### config.mk
export PLATFORM = ihp-sg13g2
export DESIGN_NAME = mux_2x1
export DESIGN_NICKNAME = d
export VERILOG_FILES = /design/src/rtl/mux_2x1_pkg.sv /design/src/rtl/mux_2x1_sat_counter.sv /design/src/rtl/mux_2x1.sv
export SDC_FILE = /design/constraint.sdc
export NUM_CORES = 1
export LEC_CHECK = 0
export ABC_CLOCK_PERIOD_IN_PS = 1500
export CORE_MARGIN = 20
export CORE_UTILIZATION = 34
export CTS_CLUSTER_DIAMETER = 60
export DETAILED_ROUTE_END_ITERATION = 10
export DONT_BUFFER_PORTS = 1
export GPL_TIMING_DRIVEN = 0
export PLACE_DENSITY = 0.6
export SLEW_MARGIN = 10
export SYNTH_ARGS = -nofsm -noshare
export SYNTH_HDL_FRONTEND = slang
export SYNTH_SLANG_ARGS = --single-unit
export TNS_END_PERCENT = 30
### constraint.sdc
create_clock -name CLK -period 1.5 [get_ports CLK]
set_input_delay 0.075 -clock CLK [delete_from_list [all_inputs] [get_ports CLK]]
set_output_delay 0.075 -clock CLK [all_outputs]
set_load 0.02 [all_outputs]
### src/rtl/mux_2x1_pkg.sv
// Shared defaults for the 2-to-1 multiplexer block and its transition counter.
package mux_2x1_pkg;

    localparam int DEFAULT_WIDTH = 8;
    localparam int DEFAULT_CNT_W = 16;

endpackage : mux_2x1_pkg

### src/rtl/mux_2x1_sat_counter.sv
// Saturating up-counter: advances by one on each clock edge where INC is high,
// and holds at its all-ones value rather than wrapping.
module mux_2x1_sat_counter #(
    parameter int CNT_W = mux_2x1_pkg::DEFAULT_CNT_W
) (
    input  logic             CLK,
    input  logic             RST,
    input  logic             INC,
    output logic [CNT_W-1:0] COUNT
);

    logic [CNT_W-1:0] count_q;
    logic [CNT_W-1:0] count_d;
    logic             at_max;

    assign at_max = &count_q;

    always_comb begin
        count_d = count_q;
        if (INC && !at_max) begin
            count_d = count_q + CNT_W'(1);
        end
    end

    always_ff @(posedge CLK) begin
        if (RST) begin
            count_q <= '0;
        end else begin
            count_q <= count_d;
        end
    end

    assign COUNT = count_q;

endmodule : mux_2x1_sat_counter

### src/rtl/mux_2x1.sv
// 2-to-1 data multiplexer with a combinational output, a registered copy of the
// selected data, and a saturating count of sampled select transitions.
module mux_2x1
    import mux_2x1_pkg::*;
#(
    parameter int WIDTH = DEFAULT_WIDTH,
    parameter int CNT_W = DEFAULT_CNT_W
) (
    input  logic             CLK,
    input  logic             RST,
    input  logic [WIDTH-1:0] A,
    input  logic [WIDTH-1:0] B,
    input  logic             SEL,
    output logic [WIDTH-1:0] Y,
    output logic [WIDTH-1:0] Y_Q,
    output logic [CNT_W-1:0] SEL_CNT
);

    logic [WIDTH-1:0] y_mux;
    logic [WIDTH-1:0] y_q;
    logic [WIDTH-1:0] y_d;
    logic             sel_q;
    logic             sel_d;
    logic             sel_toggle;

    assign y_mux = SEL ? B : A;
    assign Y     = y_mux;

    assign y_d   = y_mux;
    assign sel_d = SEL;

    always_ff @(posedge CLK) begin
        if (RST) begin
            y_q   <= '0;
            sel_q <= 1'b0;
        end else begin
            y_q   <= y_d;
            sel_q <= sel_d;
        end
    end

    assign Y_Q = y_q;

    // Only edge-sampled changes of SEL count; sub-cycle glitches are invisible here.
    assign sel_toggle = SEL ^ sel_q;

    mux_2x1_sat_counter #(
        .CNT_W (CNT_W)
    ) u_sel_counter (
        .CLK   (CLK),
        .RST   (RST),
        .INC   (sel_toggle),
        .COUNT (SEL_CNT)
    );

endmodule : mux_2x1

Word level (Yosys, flattened, before mapping)
Cells that the tools add are included.
- bits of input ports: 19
- output and inout bits: 32
- flip-flop bits (word level): 25
- logic and storage cells: 9
- reduce and logical (&&, ||, !) cells: 3
- multiplexer cells: 1
- bitwise operators: 1
- add/sub/neg operators: 1
- operators with widths (kind ; count):
    16-bit by 1-bit adder with 16-bit output (second input constant) ; 1
    16-bit AND reduction ; 1
    8-bit 2-to-1 mux ; 1
    1-bit logical AND ; 1
    1-bit logical NOT ; 1
    1-bit bitwise XOR ; 1

Longest topological paths before layout
Gate-level depths: netlist of run 1.
- depth after elaboration: 3
- mapped depth: 5
- depth with buffers taken out: 4

Modules after synthesis
From an unflattened synthesis of run 1, not the netlist that was laid out.
- cell total of the unflattened synthesis: 123
- area, all modules: 2249.9 um^2
- by module, submodules not included (module ; seq. area each (um^2) ; area each (um^2) ; instances ; cells each):
    mux_2x1_sat_counter ; 783.8 ; 1500.5 ; 1 ; 94
    mux_2x1 ; 440.9 ; 749.3 ; 1 ; 29

Least setup slack after synthesis of run 1
No wires, ideal clock.
- path type: flip-flop to flip-flop
- start: register u_sel_counter.count_q[4] (netlist: u_sel_counter.COUNT[4])
- end: register u_sel_counter.count_q[10] (netlist: u_sel_counter.COUNT[10])
- setup slack: 371 ps
- path buffers: 0
- arrival time: 1007 ps
- data required time: 1378 ps
- setup time: 122 ps
- stages on the path, launching flop included: 5
- period minus slack after synthesis: 1129 ps
- cell sequence: dfrbpq_1 > and4_1 > nand4_1 > nor2_1 > mux2_1
- cells in the longest elaborated chain, start to end: 3
- elaborated cells on any way between the ends: 4
- those cells by class: add/sub (1); reduce/logical (3)
- ends and longest elaborated chain (element ; RTL line ; RTL):
    from (decl) ; mux_2x1_sat_counter.sv:12 ; logic [CNT_W-1:0] count_q;
    from (signal assigned) ; mux_2x1_sat_counter.sv:29 ; count_q <= count_d;
    parallel branches: the longest is 3 deep, another holds 16-bit by 1-bit adder with 16-bit output ; n/a ;
Several ways; the timed one is not identified.
A chain may end at the register's enable or synchronous reset.

Worst setup path in the final report of run 1
- start: register u_sel_counter.count_q[2] (netlist: u_sel_counter.COUNT[2])
- end: register u_sel_counter.count_q[10] (netlist: u_sel_counter.COUNT[10])
Same word-level chain as after synthesis.

==> summary.txt, run 1 <==
STA
  • Final hold vios: 0
  • Setup ws final: 0.149 ns
  • Fin crit share: 90.0%
  • Setup TNS Final: 0 ns
  • Final setup vio count: 0
  • Final slew viol count: 0
  • RSZ-0062 raised after global routing: false
  • Peak Freq: roughly 0.74 GHz
  • Fin crit period: 1.35 ns
  • Post-Route Skew: around 0.0050 ns
  • Least-Margin Pin Slew: 0.328 ns
  • Max-fanout violation count: 0
  • Rel. slew slack: 86.9%

Finish
  • Ant diodes: 0
  • Fillers: 400
  • # nets final: around 180
  • Share of post-route cells with drive strength above 1: 4.29%
  • Non-filler cells, final: ~160
  • Area growth, synth to finish: 12.6%

Job
  • # Max-Cap Violations: 0

Place
  • Dpl hpwl: 3780 µm
  • I/O Buffers: 0
  • Placed cell count: 155
  • Pre-CTS WS: 0.167 ns
  • Gpl congestion: 0.475

Die
  • FP Rows: 20
  • Die width: 122 µm
  • Die H: 122 µm
  • Core area: 0.00613 mm²
  • Top-level port count: a little over 50
  • Starting Density: a little under two fifths
  • Tapcells: 0
  • Die area: 0.0148 mm²

Detailed routing
  • WL Metal4: 80 µm
  • Post-route DRC: 0
  • WL Metal2: between 2000 and 3000 µm
  • WL/cell: 28.5 µm
  • Metal3 wire length: 1760 µm
  • DRT antenna net count: 0
  • 1st-pass router iterations: 4
  • Vias/cell: between 5 and 6
  • Initial DRC Count: 72
  • Via count: just under 1000
  • WL final: between 4000 and 5000 µm

Power and ir drop
  • Pwr dens: 504 mW/mm²
  • Net Sw Power: 214 µW
  • Switch share: 16.6%
  • Clk pwr share: 21.6%
  • Max VDD drop: between 1 and 1.5 mV
  • Pint: ~1.1 mW
  • Part of the power in registers: between 70% and 80%
  • Leakage power: roughly 230 nW
  • Combinational group share of total power: 5.2%

Worst setup path
  • CP arrival: around 1.4 ns
  • Setup crit end kind: register
  • CP max FO: 8
  • Critical path class: reg2reg
  • Req. time, crit path: 1.58 ns
  • CP Launch Type: register

CTS
  • Setup bufs post-CTS: 0
  • Root buffer cell: buf_4
  • CTS Buf Count: 5
  • CTS tree: built
  • # clock sinks: 25
  • # resized after CTS: 0
  • Hold_buf cts: 0
  • Clock Tree Buf Depth: 2
  • Worst-Skew Late Latency: 0.20 ns
  • H-Tree Depth: 2
  • CTS clk-pin slew, worst paths: 0.05 ns

Global routing
  • Initial antenna violation count: 0
  • First-pass GRT wire length: around 6900 µm
  • Aggregate global-route resource usage: 4.44%
  • Largest net degree at the start of global routing: 9
  • Grt total ovfl: 0
  • Vias in the first global route: 1004

Synth
  • Yosys Warn Count: 1
  • Synth Register Bits: 25
  • Syn Area/Cell: ~18 µm²
  • Post-Syn Instances: 128
  • Sequential fraction of the synthesis area: 54.0%
  • Netlist cell types: 24
  • Synthesized area: 0.00227 mm²

Worst hold path
  • Hold crit path type: in2reg

Outcome
  • Status: finished clean
-- logic make-up after synthesis --
kind of cell	count (synthesis)	share of synthesized area (%)
DFF	25	54.0
muxes	10	7.99
AOI/OAI and AO/OA	25	10.2
other	1	0.320
xor gates and xnor gates	2	1.28
buffers and inverters	10	3.04
and+or+nand+nor	55	23.2
-- power groups by stage --
stage	clock [mW]	combinational (mW)	sequential [mW]
global placement	0	0.0653	0.955
global route	0.320	0.0749	0.942
detailed placement	0	0.0674	0.956
finish	0.278	0.0671	0.942
floorplan	0	0.0551	0.950
CTS	0.293	0.0676	0.943
-- cells in the final DEF, fill, tap and decap left out --
cell	count
dfrbpq_1	25
tiehi	25
a21oi_1	13
and2_1	11
o21ai_1	11
mux2_1	10
nor2_1	10
inv_1	9
nor3_1	7
buf_4	6
buf_1	6
nand3_1	6
nand4_1	5
nand2_1	4
and4_1	3
nor2b_1	3
nor4_1	2
xnor2_1	1
nor4_2	1
xor2_1	1
and3_1	1
a221oi_1	1
or3_1	1
nand3b_1	1
-- worst paths after layout --
check | slack (ns) | startpoint | end | cells after the start
worst max-delay path | 0.15 | u_sel_counter.COUNT[2] | u_sel_counter.COUNT[10] | 4
worst min-delay path | 0.03 | RST | u_sel_counter.COUNT[7] | 2
worst max register to register | 0.15 | u_sel_counter.COUNT[2] | u_sel_counter.COUNT[10] | 4
worst min register to register | 0.39 | u_sel_counter.COUNT[15] | u_sel_counter.COUNT[15] | 2
-- stage by stage --
step                      power, mW  hold slack [ns]  cell area, µm²  util, %
after global routing           1.34           0.0172            2550     41.7
after floorplan                1.01            0.224            2440        -
final                          1.29           0.0317            2550     41.7
after detailed placement       1.02            0.236            2470     40.2
after CTS                      1.30           0.0238            2550     41.7
after global placement         1.02            0.238            2440     39.9
-- synthesized netlist by cell type --
cell type / count / area (µm²)
a21oi_1: 13 / 118
a221oi_1: 1 / 14.5
and2_1: 11 / 99.8
and3_1: 1 / 12.7
and4_1: 3 / 43.5
buf_1: 3 / 21.8
buf_4: 1 / 14.5
dfrbpq_1: 25 / 1220
inv_1: 6 / 32.7
mux2_1: 10 / 181
nand2_1: 4 / 29.0
nand3_1: 6 / 54.4
nand3b_1: 1 / 12.7
nand4_1: 5 / 54.4
nor2_1: 10 / 72.6
nor2b_1: 3 / 27.2
nor3_1: 7 / 63.5
nor4_1: 2 / 21.8
nor4_2: 1 / 21.8
o21ai_1: 11 / 99.8
or3_1: 1 / 12.7
tiehi: 1 / 7.26
xnor2_1: 1 / 14.5
xor2_1: 1 / 14.5
-- critical path, cell delays in order (launching register included) --
cell      delay (ns)
dfrbpq_1        0.33
and4_1          0.25
nand4_1         0.31
nor2_1          0.16
mux2_1          0.18
-- state kept, by name (all words and copies together) (netlist names) --
name                 cells
u_sel_counter.COUNT     16
Y_Q                      8
sel_q                    1
-- routing by layer --
metal | global-route usage [%] | part of all wire (%) | vias to the layer above
Metal1 | - | - | 520
Metal2 | 11.9 | 60 | 440
Metal3 | 6.43 | 38 | 14
Metal4 | 0.0653 | 1.7 | 0
Metal5 | 0 | 0 | -
-- area by class of cell --
class / count / area [µm²] / share of cell area (%)
multi-input cells: 92 / 969 / 37.9
clock buffers: 5 / 72.6 / 2.84
clock inverters: 3 / 16.3 / 0.639
repair buffers: 3 / 21.8 / 0.852
tie cells: 25 / 181 / 7.10
flip-flops and latches: 25 / 1220 / 47.9
plain buffers: 4 / 36.3 / 1.42
inverters: 6 / 32.7 / 1.28
Power figures use the tool's default switching activity.
==> run 2: changes to the inputs <==
--- a/config.mk
+++ b/config.mk
@@ -11,8 +11,8 @@
 export CTS_CLUSTER_DIAMETER = 60
 export DETAILED_ROUTE_END_ITERATION = 10
 export DONT_BUFFER_PORTS = 1
-export GPL_TIMING_DRIVEN = 0
 export PLACE_DENSITY = 0.6
+export RECOVER_POWER = 100
 export SLEW_MARGIN = 10
 export SYNTH_ARGS = -nofsm -noshare
 export SYNTH_HDL_FRONTEND = slang
==> run 2 against run 1 <==
Non-clock buffer count rose by 6; worst hold slack improved by 0.00057 ns; wire length fell by 1.8%; clock power barely moved; count of clock-buffer cells in the layout did not move; register-to-register slack improved by 0.07 ns.
==> summary.txt, run 2 (synthesis gave the netlist of run 1 again) <==
CTS
  • CTS tree: built
  • # clock sinks: 25 (unchanged)
  • H-Tree Depth: 2 (unchanged)
  • Clock Tree Buf Depth: 2 (unchanged)
  • Worst-Skew Late Latency: 0.20 ns (about the same)
  • CTS Buf Count: 5 (unchanged)
  • CTS clk-pin slew, worst paths: 0.05 ns (about the same)
  • Root buffer cell: buf_4

Worst hold path
  • Hold crit path type: in2reg
  • Hold depth: 2 (unchanged)
  • Hold_sp: RST

STA
  • Final slew viol count: 0 (unchanged)
  • Post-Route Skew: 0.00564 ns (+0.000595 ns)
  • Final setup vio count: 0 (unchanged)
  • Hold_ws: 0.0322 ns (+0.000571 ns)
  • Setup TNS Final: 0 ns (unchanged)
  • Rel. slew slack: 86.8% (about the same)
  • Fin crit period: 1.28 ns (-0.0734 ns)
  • Peak Freq: 0.783 GHz (+5.7%)
  • RSZ-0062 raised after global routing: false
  • Fin crit share: 85.1% (-4.9 points)
  • Max-fanout violation count: 0 (unchanged)
  • Least-Margin Pin Slew: 0.330 ns (+0.00215 ns)
  • Final hold vios: 0 (unchanged)

Die
  • Die area: 0.0148 mm² (unchanged)
  • Tapcells: 0 (unchanged)
  • FP Rows: 20 (unchanged)
  • Die width: 122 µm (unchanged)
  • Die H: 122 µm (unchanged)
  • Starting Density: 37.0% (unchanged)
  • Core area: 0.00613 mm² (unchanged)
  • Top-level port count: 51 (unchanged)

Place
  • Placed cell count: 158 (+1.9%)
  • Gpl congestion: 0.473 (-0.27%)
  • Dpl hpwl: 3680 µm (-2.6%)
  • I/O Buffers: 0 (unchanged)

Finish
  • Register area: 0.00122 mm² (unchanged)
  • Max reg flops: 16 (unchanged)
  • Ant diodes: 0 (unchanged)
  • Final Util: 42.5% (+0.89 points)
  • # nets final: 187 (+3.3%)
  • Area growth, synth to finish: 14.9%
  • Fillers: 379 (-5.3%)
  • Share of post-route cells with drive strength above 1: 3.55% (-0.74 points)
  • Non-filler cells, final: 169 (+3.7%)
  • Multi-input gate area: 969 µm² (unchanged)
  • Most frequent cells in the layout: 25 x dfrbpq_1, 25 x tiehi, 13 x a21oi_1

Power and ir drop
  • Pwr dens: 493 mW/mm² (-2.2%)
  • Leakage power: 229 nW (+1.3%)
  • Max VDD drop: 2.89 mV (+95%)

Worst setup path
  • Cells on worst reg2reg path: 4 (unchanged)
  • R2r startpoint: u_sel_counter.COUNT[11]
  • Req. time, crit path: 1.56 ns (-0.02 ns)
  • Slowest stage delay, CP: 0.34 ns (about the same)
  • CP max FO: 6 (-2)
  • CP arrival: 1.34 ns (-0.09 ns)
  • Crit-path slowest cell: nor4_1
  • CP startpoint: u_sel_counter.COUNT[11]
  • CP Launch Type: register
  • Critical path class: reg2reg
  • Critical path, cell by cell: nand4_1, nor4_1, a21oi_1, nor3_1
  • Setup crit end kind: register

Global routing
  • Aggregate global-route resource usage: 4.26% (-0.18 points)
  • First-pass GRT wire length: 6720 µm (-2.4%)
  • Vias in the first global route: 989 (-1.5%)
  • Grt total ovfl: 0 (unchanged)
  • Initial antenna violation count: 0 (unchanged)
  • Largest net degree at the start of global routing: 12 (+3)

Detailed routing
  • Via count: 994 (+2.1%)
  • WL/cell: 27.0 µm (-5.3%)
  • Post-route DRC: 0 (unchanged)
  • 1st-pass router iterations: 4 (unchanged)
  • Vias/cell: 5.88 (-1.6%)
  • DRT antenna net count: 0 (unchanged)
  • WL final: 4570 µm (-1.8%)
  • Initial DRC Count: 63 (-13%)

Outcome
  • Status: finished clean

Job
  • # Max-Cap Violations: 0 (unchanged)
-- run 2: cell count changes in the layout (fill, tap and decap cells not counted) --
cell	delta
dlygate4sd3_1	+2
buf_1	+5
buf_4	-1
-- run 2: worst paths after layout --
| kind | slack [ns] | endpoint |
|---|---|---|
| max | 0.22 | u_sel_counter.COUNT[3] |
| min | 0.03 | u_sel_counter.COUNT[10] |
| max reg2reg | 0.22 | u_sel_counter.COUNT[3] |
| min reg2reg | 0.36 | u_sel_counter.COUNT[4] |
-- run 2: through the flow --
step | area (µm²) | setup slack [ns] | total power, mW
after floorplan | 2440 | 0.371 | 1.01
after global placement | 2480 | 0.283 | 1.02
after detailed placement | 2480 | 0.256 | 1.02
after CTS | 2600 | 0.235 | 1.30
after global routing | 2610 | 0.124 | 1.32
final | 2610 | 0.223 | 1.29
-- run 2: per-layer routing --
metal   share of wire [%]  GRT usage [%]  routed length [µm]
Metal4               0.50              0                  23
Metal5                  0              0                   0
Metal3                 39           6.08                1780
Metal2                 60           11.7                2760
-- run 2: repair_timing --
| action | CTS | global route |
|---|---|---|
| hold buffers | 2 | 0 |
| setup buffers | 0 | 0 |
| endpoints found under the hold margin | 9 | 0 |
| gates resized for setup | 0 | 0 |
-- run 2: layout make-up --
class | count | area share (%)
Timing Repair Buffer | 13 | 4.31
Multi-Input combinational cell | 92 | 37.1
Clock inverter | 3 | 0.626
Sequential cell | 25 | 46.9
Inverter | 6 | 1.25
Clock buffer | 5 | 2.78
Tie cell | 25 | 6.95
-- run 2: where the power goes --
part / total [mW] / internal (mW) / switching, mW
registers: 0.938 / 0.921 / 0.0172
clock network: 0.276 / 0.129 / 0.147
logic: 0.0718 / 0.0262 / 0.0456
-- run 2: critical path, delay by kind of cell (launching register included) --
kind | cells | cell delay [ns]
compound gates | 1 | 0.17
flops | 1 | 0.29
simple gates | 3 | 0.69
